### src/rtl/stream_burst_tx_if.sv
// Valid/ready bundle between a burst transmitter and its command source / stream sink.
// master = the transmitter side, slave = the environment (command issuer and downstream sink).
interface stream_burst_tx_if #(
  parameter int DataWidth = 16,
  parameter int LenWidth  = 8
);
  logic [DataWidth-1:0] cmd_start_i;
  logic [LenWidth-1:0]  cmd_len_i;
  logic                 cmd_val_i;
  logic                 cmd_rdy_o;
  logic [DataWidth-1:0] dout_o;
  logic                 dout_val_o;
  logic                 dout_rdy_i;
  logic                 dout_last_o;

  modport master (
    input  cmd_start_i, cmd_len_i, cmd_val_i, dout_rdy_i,
    output cmd_rdy_o, dout_o, dout_val_o, dout_last_o
  );

  modport slave (
    output cmd_start_i, cmd_len_i, cmd_val_i, dout_rdy_i,
    input  cmd_rdy_o, dout_o, dout_val_o, dout_last_o
  );
endinterface

### src/rtl/stream_burst_tx.sv
// Command-driven burst transmitter: one (start, len) command becomes len beats on a valid/ready stream.
// Define STREAM_BURST_TX_LFSR_EN to step beats with a Galois LFSR instead of incrementing.
module stream_burst_tx #(
  parameter int                   DataWidth = 16,
  parameter int                   LenWidth  = 8,
  parameter logic [DataWidth-1:0] LfsrTaps  = 16'hB400
) (
  input  logic                     clk_i,
  input  logic                     rst_i,
  stream_burst_tx_if.master        bus,
  output logic                     busy_o,
  output logic                     done_o
);

  typedef enum logic [1:0] {
    IDLE = 2'd0,
    SEND = 2'd1,
    DONE = 2'd2
  } state_t;

  state_t               r_state;
  state_t               w_next_state;
  logic [DataWidth-1:0] r_value;
  logic [LenWidth-1:0]  r_remaining;
  logic [DataWidth-1:0] w_seed;
  logic [DataWidth-1:0] w_value_next;
  logic                 w_cmd_hs;
  logic                 w_beat_hs;
  logic                 w_last;

`ifdef STREAM_BURST_TX_LFSR_EN
  // An all-zero seed would lock the LFSR, so it is promoted to 1.
  assign w_seed       = (bus.cmd_start_i == '0) ? DataWidth'(1) : bus.cmd_start_i;
  assign w_value_next = (r_value >> 1) ^ (r_value[0] ? LfsrTaps : '0);
`else
  logic w_unused_taps;
  assign w_unused_taps = ^LfsrTaps;
  assign w_seed        = bus.cmd_start_i;
  assign w_value_next  = r_value + DataWidth'(1);
`endif

  assign bus.cmd_rdy_o = (r_state == IDLE) && !rst_i;
  assign w_cmd_hs      = bus.cmd_val_i && bus.cmd_rdy_o;
  assign w_beat_hs     = (r_state == SEND) && bus.dout_rdy_i;
  assign w_last        = (r_remaining == LenWidth'(1));

  // Outputs decode only from registered state, never from the incoming valid/ready.
  assign bus.dout_val_o  = (r_state == SEND);
  assign bus.dout_o      = (r_state == SEND) ? r_value : '0;
  assign bus.dout_last_o = (r_state == SEND) && w_last;
  assign busy_o          = (r_state != IDLE);
  assign done_o          = (r_state == DONE);

  always_ff @(posedge clk_i) begin
    if (rst_i) begin
      r_state <= IDLE;
    end else begin
      r_state <= w_next_state;
    end
  end

  always_comb begin
    w_next_state = r_state;
    unique case (r_state)
      IDLE: begin
        if (w_cmd_hs) begin
          w_next_state = (bus.cmd_len_i != '0) ? SEND : DONE;
        end
      end
      SEND: begin
        if (w_beat_hs && w_last) begin
          w_next_state = DONE;
        end
      end
      DONE:    w_next_state = IDLE;
      default: w_next_state = IDLE;
    endcase
  end

  always_ff @(posedge clk_i) begin
    if (rst_i) begin
      r_value     <= '0;
      r_remaining <= '0;
    end else if (w_cmd_hs) begin
      r_value     <= w_seed;
      r_remaining <= bus.cmd_len_i;
    end else if (w_beat_hs) begin
      r_value     <= w_value_next;
      r_remaining <= r_remaining - LenWidth'(1);
    end
  end

endmodule

### src/flat_wrapper.sv
// flat-port wrapper written by rule: the top's interface ports become plain ports
module stream_burst_tx_flat 
#(
  parameter int                   DataWidth = 16,
  parameter int                   LenWidth  = 8,
  parameter logic [DataWidth-1:0] LfsrTaps  = 16'hB400
)
  (clk_i, rst_i, busy_o, done_o, bus_cmd_start_i, bus_cmd_len_i, bus_cmd_val_i, bus_dout_rdy_i, bus_cmd_rdy_o, bus_dout_o, bus_dout_val_o, bus_dout_last_o);
  stream_burst_tx_if #(.DataWidth(DataWidth), .LenWidth(LenWidth)) bus_i ();
  input  logic clk_i;
  input  logic rst_i;
  output logic busy_o;
  output logic done_o;
  input wire logic [$bits(bus_i.cmd_start_i)-1:0] bus_cmd_start_i;
  input wire logic [$bits(bus_i.cmd_len_i)-1:0] bus_cmd_len_i;
  input wire logic [$bits(bus_i.cmd_val_i)-1:0] bus_cmd_val_i;
  input wire logic [$bits(bus_i.dout_rdy_i)-1:0] bus_dout_rdy_i;
  output wire logic [$bits(bus_i.cmd_rdy_o)-1:0] bus_cmd_rdy_o;
  output wire logic [$bits(bus_i.dout_o)-1:0] bus_dout_o;
  output wire logic [$bits(bus_i.dout_val_o)-1:0] bus_dout_val_o;
  output wire logic [$bits(bus_i.dout_last_o)-1:0] bus_dout_last_o;
  assign bus_i.cmd_start_i = bus_cmd_start_i;
  assign bus_i.cmd_len_i = bus_cmd_len_i;
  assign bus_i.cmd_val_i = bus_cmd_val_i;
  assign bus_i.dout_rdy_i = bus_dout_rdy_i;
  assign bus_cmd_rdy_o = bus_i.cmd_rdy_o;
  assign bus_dout_o = bus_i.dout_o;
  assign bus_dout_val_o = bus_i.dout_val_o;
  assign bus_dout_last_o = bus_i.dout_last_o;
  stream_burst_tx #(.DataWidth(DataWidth), .LenWidth(LenWidth), .LfsrTaps(LfsrTaps)) u_core (.clk_i(clk_i), .rst_i(rst_i), .bus(bus_i), .busy_o(busy_o), .done_o(done_o));
endmodule
### config.mk
export PLATFORM = asap7
export DESIGN_NAME = stream_burst_tx_flat
export DESIGN_NICKNAME = d
export VERILOG_FILES = /design/src/rtl/stream_burst_tx_if.sv /design/src/rtl/stream_burst_tx.sv /design/src/flat_wrapper.sv
export SDC_FILE = /design/constraint.sdc
export NUM_CORES = 1
export LEC_CHECK = 0
export ABC_AREA = 1
export BUFFER_PORTS_ARGS = -buffer_cell BUFx4_ASAP7_75t_R
export CAP_MARGIN = 20
export CORE_UTILIZATION = 56
export CORNER = BC
export DETAILED_ROUTE_END_ITERATION = 6
export PLACE_DENSITY = 0.89
export SETUP_SLACK_MARGIN = 2.0
export SYNTH_ARGS = -nofsm -noshare
export SYNTH_HDL_FRONTEND = slang
export SYNTH_SLANG_ARGS = --single-unit
### constraint.sdc
# times in ps, capacitances in fF
create_clock -name clk_i -period 270 [get_ports clk_i]
set_input_delay 40.5 -clock clk_i [delete_from_list [all_inputs] [get_ports clk_i]]
set_output_delay 40.5 -clock clk_i [all_outputs]
set_load 1 [all_outputs]
### asap7_excerpts/config.mk
# Excerpt of asap7/config.mk
# A value set with ?= is a default, which the design's own settings replace.
export DONT_USE_CELLS          = *x1p*_ASAP7* *xp*_ASAP7*
export DONT_USE_CELLS          += SDF* ICG*
export MIN_ROUTING_LAYER       ?= M2
export MIN_CLK_ROUTING_LAYER   ?= M4
export MAX_ROUTING_LAYER       ?= M7
### asap7_excerpts/tech.lef
# Excerpt of asap7/lef/asap7_tech_1x_201209.lef
LAYER M2
  TYPE ROUTING ;
  DIRECTION HORIZONTAL ;
  WIDTH 0.018 ;
  PITCH 0.045 0.036 ;
END M2
LAYER M3
  TYPE ROUTING ;
  DIRECTION VERTICAL ;
  PITCH 0.036 ;
  WIDTH 0.018 ;
END M3
LAYER M4
  TYPE ROUTING ;
  DIRECTION HORIZONTAL ;
  PITCH 0.048 ;
  WIDTH 0.024 ;
END M4
LAYER M5
  TYPE ROUTING ;
  DIRECTION VERTICAL ;
  PITCH 0.048 ;
  WIDTH 0.024 ;
END M5
LAYER M6
  TYPE ROUTING ;
  DIRECTION HORIZONTAL ;
  PITCH 0.064 ;
  WIDTH 0.032 ;
END M6
LAYER M7
  TYPE ROUTING ;
  DIRECTION VERTICAL ;
  PITCH 0.064 ;
  WIDTH 0.032 ;
  TYPE ROUTING ;
  DIRECTION VERTICAL ;
END M7
# Excerpt of asap7/lef/asap7sc7p5t_28_R_1x_220121a.lef
SITE asap7sc7p5t
  CLASS CORE ;
  SIZE 0.054 BY 0.270 ;
END asap7sc7p5t
### asap7_excerpts/setRC.tcl
# Excerpt of asap7/setRC.tcl
# kohm/um and fF/um, for estimates until the routed wires are extracted.
set_layer_rc -layer M2 -resistance 4.62311E-02 -capacitance 1.84542E-01
set_layer_rc -layer M3 -resistance 3.63251E-02 -capacitance 1.53955E-01
set_layer_rc -layer M4 -resistance 2.03083E-02 -capacitance 1.89434E-01
set_layer_rc -layer M5 -resistance 1.93005E-02 -capacitance 1.71593E-01
set_layer_rc -layer M6 -resistance 1.18619E-02 -capacitance 1.76146E-01
set_layer_rc -layer M7 -resistance 1.25311E-02 -capacitance 1.47030E-01
set_wire_rc -signal -resistance 3.23151E-02 -capacitance 1.73323E-01
set_wire_rc -clock -resistance 5.13971E-02 -capacitance 1.44549E-01
### asap7_excerpts/cells.lib
/* Parts of the Liberty data used for synthesis and timing (excerpt, values as in the source).
   Cells: for some kinds of gate, the type with the most total area after synthesis of the first
   run. Some cells of the worst setup path after synthesis of the first run are included. Delay
   tables are given for some arcs of that path, cut to the rows and columns near its slews and
   loads. Of an arc's conditions, only those that set its delay on the path are kept. The other
   tables are samples, cut to their first index points. Units and nominal conditions, the same in
   each file, are given once. Everything else is left out. */
/* asap7/lib/NLDM/asap7sc7p5t_AO_RVT_FF_nldm_211120.lib.gz */
library (asap7sc7p5t_AO_RVT_FF_nldm_211120) {
  delay_model : table_lookup;
  capacitive_load_unit (1,ff);
  leakage_power_unit : "1pW";
  time_unit : "1ps";
  voltage_unit : "1V";
  input_threshold_pct_fall : 50;
  input_threshold_pct_rise : 50;
  nom_temperature : 0;
  nom_voltage : 0.77;
  output_threshold_pct_fall : 50;
  output_threshold_pct_rise : 50;
  slew_lower_threshold_pct_fall : 10;
  slew_lower_threshold_pct_rise : 10;
  slew_upper_threshold_pct_fall : 90;
  slew_upper_threshold_pct_rise : 90;
  operating_conditions (PVT_0P77V_0C) {
    process : 1;
    temperature : 0;
    voltage : 0.77;
  }
  lu_table_template (delay_template_7x7_x1) {
    variable_1 : input_net_transition;
    variable_2 : total_output_net_capacitance;
  }
  cell (AOI21x1_ASAP7_75t_R) {
    area : 0.11664;
    leakage_power () {
      value : 80.7926;
    }
    pin (Y) {
      direction : output;
      function : "(!A1 * !B) + (!A2 * !B)";
      timing () {
        related_pin : "B";
        timing_sense : negative_unate;
        timing_type : combinational;
        when : "(A1 * !A2)";
        cell_rise (delay_template_7x7_x1) {
          index_1 ("10, 20");
          index_2 ("0.36, 0.72");
          values ( \
            "8.05003, 9.04459", \
            "10.1169, 11.4443" \
          );
        }
      }
    }
    pin (A1) {
      direction : input;
      capacitance : 1.23979;
      rise_capacitance : 1.22328;
      fall_capacitance : 1.23979;
    }
    pin (A2) {
      direction : input;
      capacitance : 1.08977;
      rise_capacitance : 1.08884;
      fall_capacitance : 1.08977;
    }
    pin (B) {
      direction : input;
      capacitance : 1.24162;
      rise_capacitance : 1.24162;
      fall_capacitance : 1.23913;
    }
  }
}
/* asap7/lib/NLDM/asap7sc7p5t_INVBUF_RVT_FF_nldm_220122.lib.gz */
library (asap7sc7p5t_INVBUF_RVT_FF_nldm_211120) {
  lu_table_template (delay_template_7x7_x1) {
    variable_1 : input_net_transition;
    variable_2 : total_output_net_capacitance;
  }
  cell (BUFx6f_ASAP7_75t_R) {
    area : 0.1458;
    pin (Y) {
      direction : output;
      function : "A";
      timing () {
        related_pin : "A";
        timing_sense : positive_unate;
        timing_type : combinational;
        cell_rise (delay_template_7x7_x1) {
          index_1 ("10, 20");
          index_2 ("2.88, 5.76, 11.52");
          values ( \
            "12.7552, 14.4453, 17.3573", \
            "15.2904, 17.0001, 19.9247" \
          );
        }
        cell_fall (delay_template_7x7_x1) {
          index_1 ("10, 20, 40");
          index_2 ("5.76, 11.52");
          values ( \
            "14.9841, 17.745", \
            "18.0847, 20.795", \
            "22.59, 25.426" \
          );
        }
      }
    }
    pin (A) {
      direction : input;
      capacitance : 1.33316;
      rise_capacitance : 1.33316;
      fall_capacitance : 1.32962;
    }
  }
  cell (INVx3_ASAP7_75t_R) {
    area : 0.0729;
    pin (Y) {
      direction : output;
      function : "!A";
      timing () {
        related_pin : "A";
        timing_sense : negative_unate;
        timing_type : combinational;
        cell_fall (delay_template_7x7_x1) {
          index_1 ("20, 40, 80");
          index_2 ("2.88, 5.76, 11.52");
          values ( \
            "8.23703, 11.5694, 16.7122", \
            "10.3766, 14.8628, 21.7159", \
            "12.9761, 18.9832, 28.1473" \
          );
        }
      }
    }
    pin (A) {
      direction : input;
      capacitance : 1.95945;
      rise_capacitance : 1.95867;
      fall_capacitance : 1.95945;
    }
  }
}
/* asap7/lib/NLDM/asap7sc7p5t_SIMPLE_RVT_FF_nldm_211120.lib.gz */
library (asap7sc7p5t_SIMPLE_RVT_FF_nldm_250407) {
  lu_table_template (delay_template_7x7) {
    variable_1 : input_net_transition;
    variable_2 : total_output_net_capacitance;
  }
  power_lut_template (power_template_7x7) {
    variable_1 : input_transition_time;
    variable_2 : total_output_net_capacitance;
  }
  cell (AND3x1_ASAP7_75t_R) {
    area : 0.08748;
    pin (Y) {
      direction : output;
      function : "(A * B * C)";
      timing () {
        related_pin : "A";
        timing_sense : positive_unate;
        timing_type : combinational;
        cell_rise (delay_template_7x7) {
          index_1 ("20, 40");
          index_2 ("0.72, 1.44, 2.88");
          values ( \
            "19.8466, 22.4517, 26.9087", \
            "23.2598, 25.891, 30.4629" \
          );
        }
      }
    }
    pin (A) {
      direction : input;
      capacitance : 0.653322;
      rise_capacitance : 0.652422;
      fall_capacitance : 0.653322;
    }
    pin (B) {
      direction : input;
      capacitance : 0.612447;
      rise_capacitance : 0.612447;
      fall_capacitance : 0.601276;
    }
    pin (C) {
      direction : input;
      capacitance : 0.645417;
      rise_capacitance : 0.645417;
      fall_capacitance : 0.633478;
    }
  }
  cell (NAND2x1_ASAP7_75t_R) {
    area : 0.08748;
    cell_leakage_power : 73.0228;
    leakage_power () {
      value : 73.0228;
    }
    pin (Y) {
      direction : output;
      function : "(!A) + (!B)";
      internal_power () {
        related_pin : "B";
        rise_power (power_template_7x7) {
          index_1 ("5, 10");
          index_2 ("0.72, 1.44");
          values ( \
            "0.258992, 0.283162", \
            "0.236216, 0.257186" \
          );
        }
      }
    }
    pin (A) {
      direction : input;
      capacitance : 1.07898;
      rise_capacitance : 1.07898;
      fall_capacitance : 1.04531;
    }
    pin (B) {
      direction : input;
      capacitance : 1.08055;
      rise_capacitance : 1.07894;
      fall_capacitance : 1.08055;
    }
  }
  cell (NAND2x2_ASAP7_75t_R) {
    area : 0.1458;
    pin (Y) {
      direction : output;
      function : "(!A) + (!B)";
      timing () {
        related_pin : "A";
        timing_sense : negative_unate;
        timing_type : combinational;
        cell_rise (delay_template_7x7) {
          index_1 ("5, 10, 20");
          index_2 ("2.88, 5.76, 11.52");
          values ( \
            "9.71987, 13.6363, 21.3366", \
            "11.3785, 15.3199, 23.0438", \
            "14.6549, 18.7669, 26.515" \
          );
        }
      }
    }
    pin (A) {
      direction : input;
      capacitance : 2.09909;
      rise_capacitance : 2.09909;
      fall_capacitance : 2.03619;
    }
    pin (B) {
      direction : input;
      capacitance : 2.22176;
      rise_capacitance : 2.21795;
      fall_capacitance : 2.22176;
    }
  }
  cell (NOR2x1_ASAP7_75t_R) {
    area : 0.08748;
    cell_leakage_power : 45.8729;
    leakage_power () {
      value : 45.8729;
    }
    pin (Y) {
      direction : output;
      function : "(!A * !B)";
    }
    pin (A) {
      direction : input;
      capacitance : 1.08944;
      rise_capacitance : 1.05275;
      fall_capacitance : 1.08944;
    }
    pin (B) {
      direction : input;
      capacitance : 1.10419;
      rise_capacitance : 1.10419;
      fall_capacitance : 1.10223;
    }
  }
}
/* asap7/lib/NLDM/asap7sc7p5t_SEQ_RVT_FF_nldm_220123.lib */
library (asap7sc7p5t_SEQ_RVT_FF_nldm_220123) {
  lu_table_template (delay_template_7x7) {
    variable_1 : input_net_transition;
    variable_2 : total_output_net_capacitance;
  }
  power_lut_template (passive_power_template_7x1) {
    variable_1 : input_transition_time;
  }
  cell (DFFHQNx1_ASAP7_75t_R) {
    area : 0.2916;
    leakage_power () {
      value : 150.698;
    }
    pin (QN) {
      direction : output;
      function : "IQN";
      timing () {
        related_pin : "CLK";
        timing_sense : non_unate;
        timing_type : rising_edge;
        cell_fall (delay_template_7x7) {
          index_1 ("5, 10, 20");
          index_2 ("2.88, 5.76, 11.52");
          values ( \
            "41.5655, 50.4255, 65.2031", \
            "43.095, 51.954, 66.7169", \
            "45.8049, 54.6668, 69.46" \
          );
        }
      }
    }
    pin (CLK) {
      direction : input;
      capacitance : 0.52201;
      rise_capacitance : 0.517449;
      fall_capacitance : 0.52201;
      internal_power () {
        when : "(!D * !QN)";
        fall_power (passive_power_template_7x1) {
          index_1 ("5, 10, 20");
          values ( \
            "0.729938, 0.724046, 0.718802" \
          );
        }
      }
    }
    pin (D) {
      direction : input;
      capacitance : 0.62135;
      rise_capacitance : 0.62135;
      fall_capacitance : 0.619256;
    }
    ff (IQN,IQNN) {
      clocked_on : "CLK";
      next_state : "!D";
    }
  }
}
# Yosys cells after proc, flatten, opt, wreduce, memory -nomap -nowiden

Index checks and enable logic that the tools add are counted.

Output and inout port bits: 21
Input port bits: 28
Bits in registers: 26
Logic and storage cells: 30

Muxes and demuxes: 9
Reductions and logical operators: 11
Equal/unequal tests: 5
$add $sub $neg: 2

Operator list:

| operator                | number |
|---|---|
| $mux W16                | 3 |
| $add A16 B1 Y16 const B | 1 |
| $mux W8                 | 2 |
| $eq A8 B1 Y1 const B    | 1 |
| $reduce_bool A8 Y1      | 1 |
| $sub A8 B1 Y8 const B   | 1 |
| $mux W2                 | 3 |
| $logic_and A1 B1 Y1     | 5 |
| $ne A2 B1 Y1 const B    | 2 |
| $pmux W2 S2             | 1 |
| $reduce_bool A2 Y1      | 2 |
| $eq A2 B1 Y1 const B    | 1 |
| $eq A2 B2 Y1 const B    | 1 |
| $logic_not A2 Y1        | 1 |
| $reduce_and A2 Y1       | 1 |
| $logic_not A1 Y1        | 1 |

# Longest topological paths before layout

Gate-level depths: netlist of the first run.

Depth after elaboration: 5
Gate-level depth with buffers: 9
Mapped depth without buffers: 8

# Least setup slack after synthesis of the first run

OpenSTA, ideal clock, no wires.

Path type: reg2reg
Start point: register u_core.r_state[0]
End point: register u_core.r_remaining[5]
Clock period less this slack: 200.2 ps
Data arrival time: 185.1 ps
Cell stages (with the launch flop): 10
Required time: 254.9 ps
Buffers on the path: 2
Setup time: 15.1 ps
Setup slack: 69.8 ps
Cells stage by stage: DFFHQNx1 INVx3 AND3x1 BUFx6f INVx4 NAND2x2 INVx3 BUFx6f AO21x1 AOI21x1

Cells in the longest elaborated chain, start to end: 4
Elaborated cells on any way between the ends: 7
Classes of those cells: eq/ne: 1; mux: 1; reduce/logical: 5

Ends and longest elaborated chain:

| element                                              | line                  | RTL |
|---|---|---|
| start: declaration                                   | stream_burst_tx.sv:21 | `state_t r_state;` |
| start signal: assignment                             | stream_burst_tx.sv:58 | `r_state <= w_next_state;` |
| $logic_not A2 Y1                                     | stream_burst_tx.sv:42 | `assign bus.cmd_rdy_o = (r_state == IDLE) && !rst_i;` |
| $logic_and A1 B1 Y1                                  | stream_burst_tx.sv:42 |  |
| $logic_and A1 B1 Y1                                  | stream_burst_tx.sv:43 | `assign w_cmd_hs = bus.cmd_val_i && bus.cmd_rdy_o;` |
| $mux W8 / $reduce_bool A2 Y1 (equally long branches) | --                    |  |
| end signal: assignment                               | stream_burst_tx.sv:86 | `r_remaining <= bus.cmd_len_i;` |
| end signal: assignment                               | stream_burst_tx.sv:89 | `r_remaining <= r_remaining - LenWidth'(1);` |
| end: declaration                                     | stream_burst_tx.sv:24 | `logic [LenWidth-1:0] r_remaining;` |

Several ways; a longest one is shown, not always the timed one.
A chain may end at the register's enable or synchronous reset.

# Worst setup path in the final report of the first run

Start point: register u_core.r_state[1]
End point: output bus_dout_last_o

Cells in the longest elaborated chain, start to end: 2

Ends and longest elaborated chain:

| element             | line                  | RTL |
|---|---|---|
| $eq A2 B1 Y1        | stream_burst_tx.sv:50 | `assign bus.dout_last_o = (r_state == SEND) && w_last;` |
| $logic_and A1 B1 Y1 | stream_burst_tx.sv:50 |  |
| end: declaration    | flat_wrapper.sv:21    | `output wire logic [$bits(bus_i.dout_last_o)-1:0] bus_dout_last_o;` |

Every way passes these cells.

# Use of the excerpt's cells after synthesis of the first run

Cells by type:

| library cell                  | number | area (µm²) |
|---|---|---|
| DFFHQNx1                      | 26     | 7.582 |
| NAND2x1                       | 41     | 3.587 |
| AOI21x1                       | 24     | 2.799 |
| NOR2x1                        | 32     | 2.799 |
| AND3x1                        | 23     | 2.012 |
| BUFx6f                        | 3      | 0.437 |
| NAND2x2                       | 3      | 0.437 |
| INVx3                         | 3      | 0.219 |
| types not in the excerpt (20) | 112    | 10.323 |
| total                         | 267    | 30.195 |

# Slew, load and delay along the worst setup path after synthesis of the first run

OpenSTA, ideal clock, no wires.

Path type: reg2reg
Launch clock arrival: 0.0 ps

Arcs:

| library cell | arc     | edges      | slew at the input (ps) | output load (fF) | cell delay (ps) | output arrival (ps) |
|---|---|---|---|---|---|---|
| DFFHQNx1     | CLK->QN | rise->fall | 0.0                    | 5.72             | 48.8            | 48.8 |
| INVx3        | A->Y    | fall->rise | 38.0                   | 6.76             | 18.2            | 67.0 |
| AND3x1       | A->Y    | rise->rise | 22.5                   | 1.33             | 22.5            | 89.5 |
| BUFx6f       | A->Y    | rise->rise | 12.9                   | 9.09             | 16.9            | 106.4 |
| INVx4        | A->Y    | rise->fall | 12.6                   | 5.14             | 7.9             | 114.2 |
| NAND2x2      | A->Y    | fall->rise | 9.5                    | 7.14             | 17.0            | 131.2 |
| INVx3        | A->Y    | rise->fall | 26.9                   | 3.16             | 9.3             | 140.6 |
| BUFx6f       | A->Y    | fall->fall | 11.3                   | 10.59            | 17.7            | 158.3 |
| AO21x1       | A1->Y   | fall->fall | 12.4                   | 1.24             | 18.0            | 176.3 |
| AOI21x1      | B->Y    | fall->rise | 10.1                   | 0.62             | 8.8             | 185.1 |

Data arrival time: 185.1 ps
Required time: 254.9 ps
Setup slack: 69.8 ps

==> summary.md, run 1 <==
| Metric | Value |
|---|---|
| Status | `completed` |
| Post-Syn Area | `30.2 um^2` |
| Hold Path Cell Cnt | `3` |
| Initial DRC count | `24` |
| Die W | `9.34 um` |
| Detailed-route via count | `2328` |
| Rel. slew slack | `0.765` |
| Crit path time final | `235 ps` |
| Top cells by area, synth | `DFFHQNx1, NAND2x1, AOI21x1` |
| Fin util | `0.702` |
| Syn_nets | `295` |
| Antenna cells | `0` |
| Post-synth top area share | `0.251` |
| DRC viols | `0` |
| DRT Pass-1 Iters | `3` |
| Fin Setup TNS | `0 ps` |
| Number of global-route vias before repair | `2273` |
| Final Net Count | `339` |
| DR WL/cell | `1.64 um` |
| Final Hold Vio Count | `0` |
| Initial Util | `0.590` |
| Ys async rst share | `0` |
| Top-count cell post-synth | `NAND2x1` |
| Synth-to-layout area growth | `19.0%` |
| Worst Path Arrival | `194 ps` |
| M3 wire len | `288 um` |
| Post-Synthesis Cells | `267` |
| Final slew viol count | `0` |
| Root buffer cell | `BUFx2` |
| Full die area | `87.3 um^2` |
| DP HPWL | `472 um` |
| Total core area | `51.2 um^2` |
| Post-synthesis register bit count | `26` |
| CTS tree | `built` |
| Lkg Pwr | `0.0224 uW` |
| Worst EP required | `230 ps` |
| Critical hold path startpoint | `bus_cmd_len_i[1]` |
| Worst-case reg-to-reg path depth | `7` |
| Min-Delay Path Class | `primary input to register` |
| Synth cell types | `28` |
| Synth cell count leaders | `NAND2x1, INVx1, NOR2x1` |
| Yosys top cell by area | `DFFHQNx1` |
| # resized after CTS | `0` |
| Longest Clk Path Bufs | `2` |
| Post-CTS Setup Inserts | `0` |
| Prevailing post-synth register cell | `DFFHQNx1` |
| First-pass GRT wire length | `977 um` |
| Max incr delay on CP | `49 ps` |
| Fmax | `4260 MHz` |
| GR Overflow Total | `0` |
| Largest net degree at the start of global routing | `27` |
| Final wirelength | `593 um` |
| DIE HEIGHT | `9.34 um` |
| Crit path kind | `register to output pin` |
| Hold Crit Endpoint | `u_core.r_remaining[1]` |
| Slowest CP cell | `DFFHQNx1` |
| Clk Latency, worst-skew pair | `37 ps` |
| Port buffer count | `48` |
| Register-to-register setup slack | `48 ps` |
| CP Max Fanout | `19` |
| Hold Slack | `20.1 ps` |
| PwrDens | `10000 nW/um^2` |
| Setup Skew | `3.63 ps` |
| Reg-to-reg endpoint | `u_core.r_remaining[4]` |
| Worst-path cell chain | `BUFx3 -> INVx1 -> NOR2x1 -> AND3x1 -> BUFx4` |
| Unrepaired setup endpoints after global routing | `no` |
| FF-to-FF Start | `u_core.r_state[0]` |
| Total track usage | `0.0860` |
| Finish-stage setup viols | `0` |
| Least-Margin Pin Slew | `75.2 ps` |
| Peak supply drop | `2.83 mV` |
| Share of cells above drive strength 1 | `0.269` |
| H-tree depth | `1` |
| Site Rows | `26` |
| Post-CTS Hold Buffers | `0` |
| Maxcap violations | `0` |
| Top layer reached by signal wires | `M5` |
| Synth warnings | `1` |
| Type of destination of the critical path | `output pin` |
| DRT M2 WL | `216 um` |
| Wire length on M4 | `51 um` |
| # IOs | `49` |
| # clock sinks | `26` |
| Final Cycle Share | `0.869` |
| Sequential share of the synthesized area | `0.251` |
| DR vias/cell | `6.45` |
| RePlAce Congestion | `0.527` |
| Remaining antenna violation count | `0` |
| Worst-path clk slew | `32 ps` |
| Mean post-synth cell area | `0.113 um^2` |
| CP Launch Type | `register` |
| CTS Buf Count | `3` |
-- cell type report --
class                           instances  area (um^2)
Clock buffer                            3        0.219
Fill cell                             277         15.2
Tap cell                               52         1.52
Timing Repair Buffer                   52         5.25
Sequential cell                        26         7.58
Multi-Input combinational cell        192         19.7
Inverter                               36         1.71
-- sequential cells by signal (all words and copies together), names as in the netlist --
register	cells
u_core.r_remaining	8
u_core.r_value	16
u_core.r_state	2
-- how the worst max path moves through the flow --
stage	startpoint	endpoint	depth (start not counted)
after floorplan	u_core.r_state[0]	u_core.r_remaining[5]	9
after global placement	u_core.r_state[0]	u_core.r_value[5]	7
after detailed placement	u_core.r_state[0]	u_core.r_value[3]	7
after CTS	u_core.r_state[1]	bus_dout_last_o	5
after global routing	u_core.r_state[1]	bus_dout_last_o	5
final	u_core.r_state[1]	bus_dout_last_o	5
-- critical path: cells and delay by family, from the launching register on --
family,cells,cell delay [ps]
flip-flops,1,49
AND/OR/NAND/NOR,2,41
buffers and inverters,3,66
-- cell usage in the layout, fill, tap and decap left out, types with 2 or more instances in the layout --
cell	synthesis	final
BUFx4	0	48
NAND2x1	41	41
INVx1	32	32
NOR2x1	32	32
DFFHQNx1	26	26
AOI21x1	24	24
AND3x1	23	23
OAI21x1	15	15
AO21x1	11	11
AOI22x1	9	9
OA21x2	8	8
OR4x1	7	7
AND2x2	5	5
XOR2x2	4	4
BUFx3	2	4
NAND2x2	3	3
INVx3	3	3
BUFx2	7	3
OR2x2	2	2
AOI221x1	2	2
-- power breakdown --
part	switching (uW)	internal, uW
logic	70.7	58.1
registers	12.7	159
clock network	44.3	15.4
total	128	233
-- metrics by stage --
step           cell area (um^2)  std cells  total power [uW]  setup slack [ps]
3_3_place_gp               35.7        358               305              62.0
6_report                   35.9        361               360              35.3
4_1_cts                    35.9        361               361              35.2
5_1_grt                    35.9        361               370              27.9
3_5_place_dp               35.7        358               306              58.1
2_1_floorplan              30.2        267               280              69.8
-- logic make-up after synthesis --
kind of cell | after synthesis | synth area share
AOI/OAI and AO/OA | 69 | 0.267
xor gates and xnor gates | 5 | 0.0266
buffers and inverters | 49 | 0.0975
DFF | 26 | 0.251
and+or+nand+nor | 118 | 0.358
-- layer usage --
layer / vias up / GRT usage
M5: 0 / 0.0396
M4: 39 / 0.0173
M2: 1187 / 0.189
M3: 142 / 0.172
M6: 0 / 0
M7: - / 0
M1: 960 / -
Note: power is estimated with default switching activity, not from simulation.
==> inputs of run 2 (changes only) <==
BUFFER_PORTS_ARGS = -buffer_cell BUFx2_ASAP7_75t_R   (was -buffer_cell BUFx4_ASAP7_75t_R)
CELL_PAD_IN_SITES_DETAIL_PLACEMENT = 1   (was default)
CELL_PAD_IN_SITES_GLOBAL_PLACEMENT = 1   (was default)
CORE_UTILIZATION = 42   (was 56)
PLACE_DENSITY = 0.88   (was 0.89)
==> run 2 against run 1 <==
Effect of this change:
- non-clock buffer count unchanged
- sequential share of layout area up 0.63 points
- flip-flop and latch count is the same
- combinational power shrank 5%
- via count up 2.4%
- largest power group unchanged
- highest routed layer unchanged
==> summary.md, run 2 (same netlist as run 1, synthesis figures left out) <==
| Metric | Value |
|---|---|
| Status | `completed` |
| Site Rows | `31` |
| Worst-path cell chain | `BUFx3 -> INVx1 -> NOR2x1 -> AND3x1 -> BUFx2` |
| M3 wire len | `333 um` |
| Combinational power share | `0.339` |
| Number of global-route vias before repair | `2405` |
| Clock power frac | `0.184` |
| Top layer reached by signal wires | `M5` |
| Peak supply drop | `2.41 mV` |
| DR vias/cell | `6.41` |
| Net Switching | `134 uW` |
| Wire length on M4 | `46 um` |
| Least-Margin Pin Slew | `69.7 ps` |
| Max incr delay on CP | `50 ps` |
| Buffers & Inverters on Critical Path | `3` |
| PwrDens | `10300 nW/um^2` |
| Longest Clk Path Bufs | `2` |
| Largest net degree at the start of global routing | `27` |
| H-tree depth | `1` |
| Final Cycle Share | `0.863` |
| Crit path kind | `register to output pin` |
| Most frequent cells in the layout | `BUFx2, NAND2x1, INVx1, NOR2x1, DFFHQNx1` |
| DR WL/cell | `1.79 um` |
| # IOs | `49` |
| # clock sinks | `26` |
| Share of cells above drive strength 1 | `0.271` |
| Slowest CP cell | `DFFHQNx1` |
| Post-CTS Hold Buffers | `0` |
| Final slew viol count | `0` |
| Regs by FF count | `u_core.r_value: 16 flops, u_core.r_remaining: 8 flops, u_core.r_state: 2 flops` |
| Most common cell after layout, fill and taps aside | `BUFx2` |
| Setup Skew | `4.67 ps` |
| Worst Path Arrival | `193 ps` |
| DIE HEIGHT | `10.5 um` |
| CP Max Fanout | `19` |
| CP Launch Type | `register` |
| Clk Latency, worst-skew pair | `39 ps` |
| Die W | `10.5 um` |
| CTS tree | `built` |
| Unrepaired setup endpoints after global routing | `no` |
| Non-filler cells in the finished layout | `372` |
| Total track usage | `0.0754` |
| Initial Util | `0.428` |
| Fmax | `4290 MHz` |
| Worst-path clk slew | `37 ps` |
| Inst Count DP | `368` |
| CTS Buf Count | `3` |
| Final Net Count | `339` |
| Final wirelength | `665 um` |
| Total core area | `70.5 um^2` |
| Antenna cells | `0` |
| Crit path max-delay family | `buffers and inverters` |
| Maxcap violations | `0` |
| Lkg Pwr | `0.0208 uW` |
| Sequential power share | `0.477` |
| DRT Pass-1 Iters | `4` |
| Finish-stage setup viols | `0` |
| RePlAce Congestion | `0.536` |
| DRC viols | `0` |
| Net Sw Frac | `0.370` |
| Synth-to-layout area growth | `15.6%` |
| Type of destination of the critical path | `output pin` |
| GR Overflow Total | `0` |
| Root buffer cell | `BUFx2` |
| DRT M2 WL | `265 um` |
| Post-CTS Setup Inserts | `0` |
| Worst EP required | `230 ps` |
| Max reg flops | `16` |
| # resized after CTS | `0` |
| Full die area | `110 um^2` |
| Initial DRC count | `10` |
| First-pass GRT wire length | `1090 um` |
| DP HPWL | `525 um` |
| Crit path time final | `233 ps` |
| Fin Setup TNS | `0 ps` |
| Min-Delay Path Class | `primary input to register` |
| Rel. slew slack | `0.782` |
| Remaining antenna violation count | `0` |
| P_int | `228 uW` |
| Detailed-route via count | `2384` |
| Final Hold Vio Count | `0` |
| Port buffer count | `48` |
| Most flops, register | `u_core.r_value` |
| Overall Power | `361 uW` |
[run 2: cell type report]
type / count / area, um^2
timing repair buffer: 52 / 3.85
inverter: 36 / 1.71
sequential: 26 / 7.58
multi-input combinational: 192 / 19.7
fill: 556 / 35.6
clock buffer: 3 / 0.219
tap: 62 / 1.81
clock inverter: 1 / 0.0729
[run 2: worst paths after layout]
| kind | from | slack, ps | depth (start not counted) | to |
|---|---|---|---|---|
| min | bus_cmd_len_i[1] | 14 | 3 | u_core.r_remaining[1] |
| max reg2reg | u_core.r_state[0] | 56 | 7 | u_core.r_remaining[2] |
| max | u_core.r_state[1] | 37 | 5 | bus_dout_last_o |
| min reg2reg | u_core.r_remaining[7] | 41 | 1 | u_core.r_remaining[7] |
[run 2: per-layer routing]
metal	vias to the layer above	GRT usage
M7	-	0
M4	29	0.0184
M6	0	0
M1	961	-
M5	0	0.0176
M2	1285	0.165
M3	109	0.162
[run 2: worst register-to-register path, stage delays in order (launching register included)]
cell,delay (ps)
DFFHQNx1,58
INVx3,28
AND3x1,33
INVx4,11
NAND2x2,19
INVx3,23
AO21x1,24
AOI21x1,9
[run 2: power by group through the flow]
stage / Sequential (uW) / Combinational [uW] / Clock [uW]
floorplan: 175 / 104 / 0
global placement: 177 / 121 / 0
detailed placement: 177 / 123 / 0
CTS: 172 / 123 / 68.0
global route: 173 / 128 / 70.9
finish: 172 / 122 / 66.6
[run 2: stage by stage]
| stage | hold slack (ps) | area (um^2) | utilization | worst slack (ps) |
|---|---|---|---|---|
| 2_1_floorplan | 37.2 | 30.2 | - | 69.8 |
| 4_1_cts | 12.9 | 34.9 | 0.495 | 36.1 |
| 6_report | 13.5 | 34.9 | 0.495 | 37.0 |
| 5_1_grt | 12.2 | 34.9 | 0.495 | 29.9 |
| 3_3_place_gp | 39.5 | 34.6 | 0.491 | 61.2 |
| 3_5_place_dp | 39.0 | 34.6 | 0.491 | 58.0 |
==> inputs of run 3 (changes only) <==
CORE_UTILIZATION = 46   (was 42)
GPL_ROUTABILITY_DRIVEN = 0   (was default)
PLACE_DENSITY = 0.95   (was 0.88)
clock period = 280 ps   (was 270 ps; I/O delays follow)
==> run 3 against run 2 <==
Effect of this change:
- critical path depth up 2
- combinational power about the same
- final cell count down 1.1%
- clock power up 3.9%
- final area down 0.21%
- utilization up 5.8 points
- via count down 1.8%
- non-clock buffer count unchanged
- die area down 7.1%
- largest cell class unchanged
- highest routed layer unchanged
==> summary.md, run 3 (same netlist as run 1, synthesis figures left out) <==
| Metric | Value |
|---|---|
| # clock sinks | `26` |
| Full die area | `102 um^2` |
| Type of destination of the critical path | `register` |
| Remaining antenna violation count | `0` |
| DRT Pass-1 Iters | `3` |
| Worst Path Arrival | `248 ps` |
| Slowest CP cell | `DFFHQNx1` |
| Antenna cells | `0` |
| Setup Skew | `4.14 ps` |
| Least-Margin Pin Slew | `72.6 ps` |
| Fmax | `4560 MHz` |
| Clk Latency, worst-skew pair | `39 ps` |
| DR vias/cell | `6.36` |
| CP Launch Type | `register` |
| Worst path most repeated cell | `NAND2x2` |
| Final Net Count | `339` |
| Initial DRC count | `16` |
| Peak supply drop | `2.68 mV` |
| Crit path max-delay family | `simple AND/OR/NAND/NOR gates` |
| Rel. slew slack | `0.773` |
| Setup crit start | `u_core.r_state[0]` |
| # IOs | `49` |
| Number of global-route vias before repair | `2411` |
| CTS tree | `built` |
| DRC viols | `0` |
| Status | `completed` |
| Finish-stage setup viols | `0` |
| Total track usage | `0.0852` |
| Max incr delay on CP | `58 ps` |
| Reg-to-reg endpoint | `u_core.r_remaining[4]` |
| GR Overflow Total | `0` |
| Unrepaired setup endpoints after global routing | `no` |
| Maxcap violations | `0` |
| Max reg flops | `16` |
| Most flops, register | `u_core.r_value` |
| Min-Delay Path Class | `primary input to register` |
| First-pass GRT wire length | `1110 um` |
| Inst Count DP | `364` |
| PwrDens | `10200 nW/um^2` |
| Buffers & Inverters on Critical Path | `1` |
| Worst-path clk slew | `35 ps` |
| Worst-path cell chain | `NAND2x2 -> NOR2x2 -> NAND2x2 -> INVx3 -> AO21x1 -> OR2x2 -> AOI21x1` |
| Critical path depth | `7` |
| Worst EP required | `309 ps` |
| Wire length on M4 | `53 um` |
| Worst-case reg-to-reg path depth | `7` |
| Share of cells above drive strength 1 | `0.271` |
| Root buffer cell | `BUFx2` |
| DIE HEIGHT | `10.1 um` |
| Post-CTS Hold Buffers | `0` |
| Crit path capture | `u_core.r_remaining[4]` |
| Non-filler cells in the finished layout | `368` |
| Final Cycle Share | `0.784` |
| Synth-to-layout area growth | `15.4%` |
| Final Hold Vio Count | `0` |
| DP HPWL | `523 um` |
| Most frequent cells in the layout | `BUFx2, NAND2x1, INVx1, NOR2x1, DFFHQNx1` |
| Total core area | `63.0 um^2` |
| Site Rows | `29` |
| Detailed-route via count | `2341` |
| Most common cell after layout, fill and taps aside | `BUFx2` |
| # resized after CTS | `0` |
| Crit path kind | `register to register` |
| Crit path time final | `219 ps` |
| Lkg Pwr | `0.0209 uW` |
| DR WL/cell | `1.83 um` |
| FF-to-FF Start | `u_core.r_state[0]` |
| Regs by FF count | `u_core.r_value: 16 flops, u_core.r_remaining: 8 flops, u_core.r_state: 2 flops` |
| Port buffer count | `48` |
| Fin Setup TNS | `0 ps` |
| Longest Clk Path Bufs | `2` |
| Register-to-register setup slack | `61 ps` |
| Hold Slack | `15.1 ps` |
| CTS Buf Count | `3` |
| Post-CTS Setup Inserts | `0` |
| Fin util | `0.553` |
| H-tree depth | `1` |
| M3 wire len | `345 um` |
| Final wirelength | `673 um` |
| Die W | `10.1 um` |
| Final slew viol count | `0` |
| Initial Util | `0.479` |
| Largest net degree at the start of global routing | `27` |
| CP Max Fanout | `26` |
| DRT M2 WL | `251 um` |
| # fillers | `507` |
[run 3: cell count changes in the layout (fill, tap and decap cells not counted), sizes merged]
cell / change
INV: -1
BUF: +1
[run 3: stage by stage]
step / total power, uW / area [um^2] / setup slack [ps]
after detailed placement: 289 / 34.5 / 67.0
after global routing: 364 / 34.8 / 53.3
after CTS: 355 / 34.8 / 63.3
after floorplan: 270 / 30.2 / 79.8
final: 354 / 34.8 / 60.6
after global placement: 288 / 34.5 / 70.9
[run 3: how the worst min path moves through the flow]
stage,from,cells after the start,slack (ps),to
2_1_floorplan,u_core.r_remaining[7],1,37,u_core.r_remaining[7]
3_3_place_gp,u_core.r_remaining[7],1,39,u_core.r_remaining[7]
3_5_place_dp,u_core.r_remaining[7],1,39,u_core.r_remaining[7]
4_1_cts,bus_cmd_start_i[3],3,15,u_core.r_value[3]
5_1_grt,bus_cmd_start_i[5],3,14,u_core.r_value[5]
6_report,bus_cmd_start_i[5],3,15,u_core.r_value[5]
[run 3: metal layers]
metal | GRT usage | vias to the layer above | part of all wire
M3 | 0.186 | 112 | 0.51
M5 | 0.0224 | 0 | 0.034
M7 | 0 | - | 0
M6 | 0 | 0 | 0
M1 | - | 961 | -
M2 | 0.175 | 1239 | 0.37
M4 | 0.0260 | 29 | 0.079
[run 3: final cells by class]
cell class | instances | area (um^2) | area share
multi-input combinational | 192 | 19.7 | 0.565
sequential | 26 | 7.58 | 0.218
timing repair buffer | 52 | 3.85 | 0.111
inverter | 36 | 1.71 | 0.0490
tap | 58 | 1.69 | 0.0486
clock buffer | 4 | 0.335 | 0.00963
[run 3: power breakdown]
| part | internal (uW) | total [uW] | switching, uW | leakage (uW) |
|---|---|---|---|---|
| clock network | 23.3 | 69.2 | 45.9 | 0.000217 |
| logic | 48.9 | 119 | 70.0 | 0.0164 |
| registers | 154 | 166 | 12.4 | 0.00424 |
| total | 226 | 354 | 128 | 0.0209 |
[run 3: worst min-delay path, stage by stage]
cell and delay, ps:
BUFx2 11, NAND2x1 9, AOI21x1 7
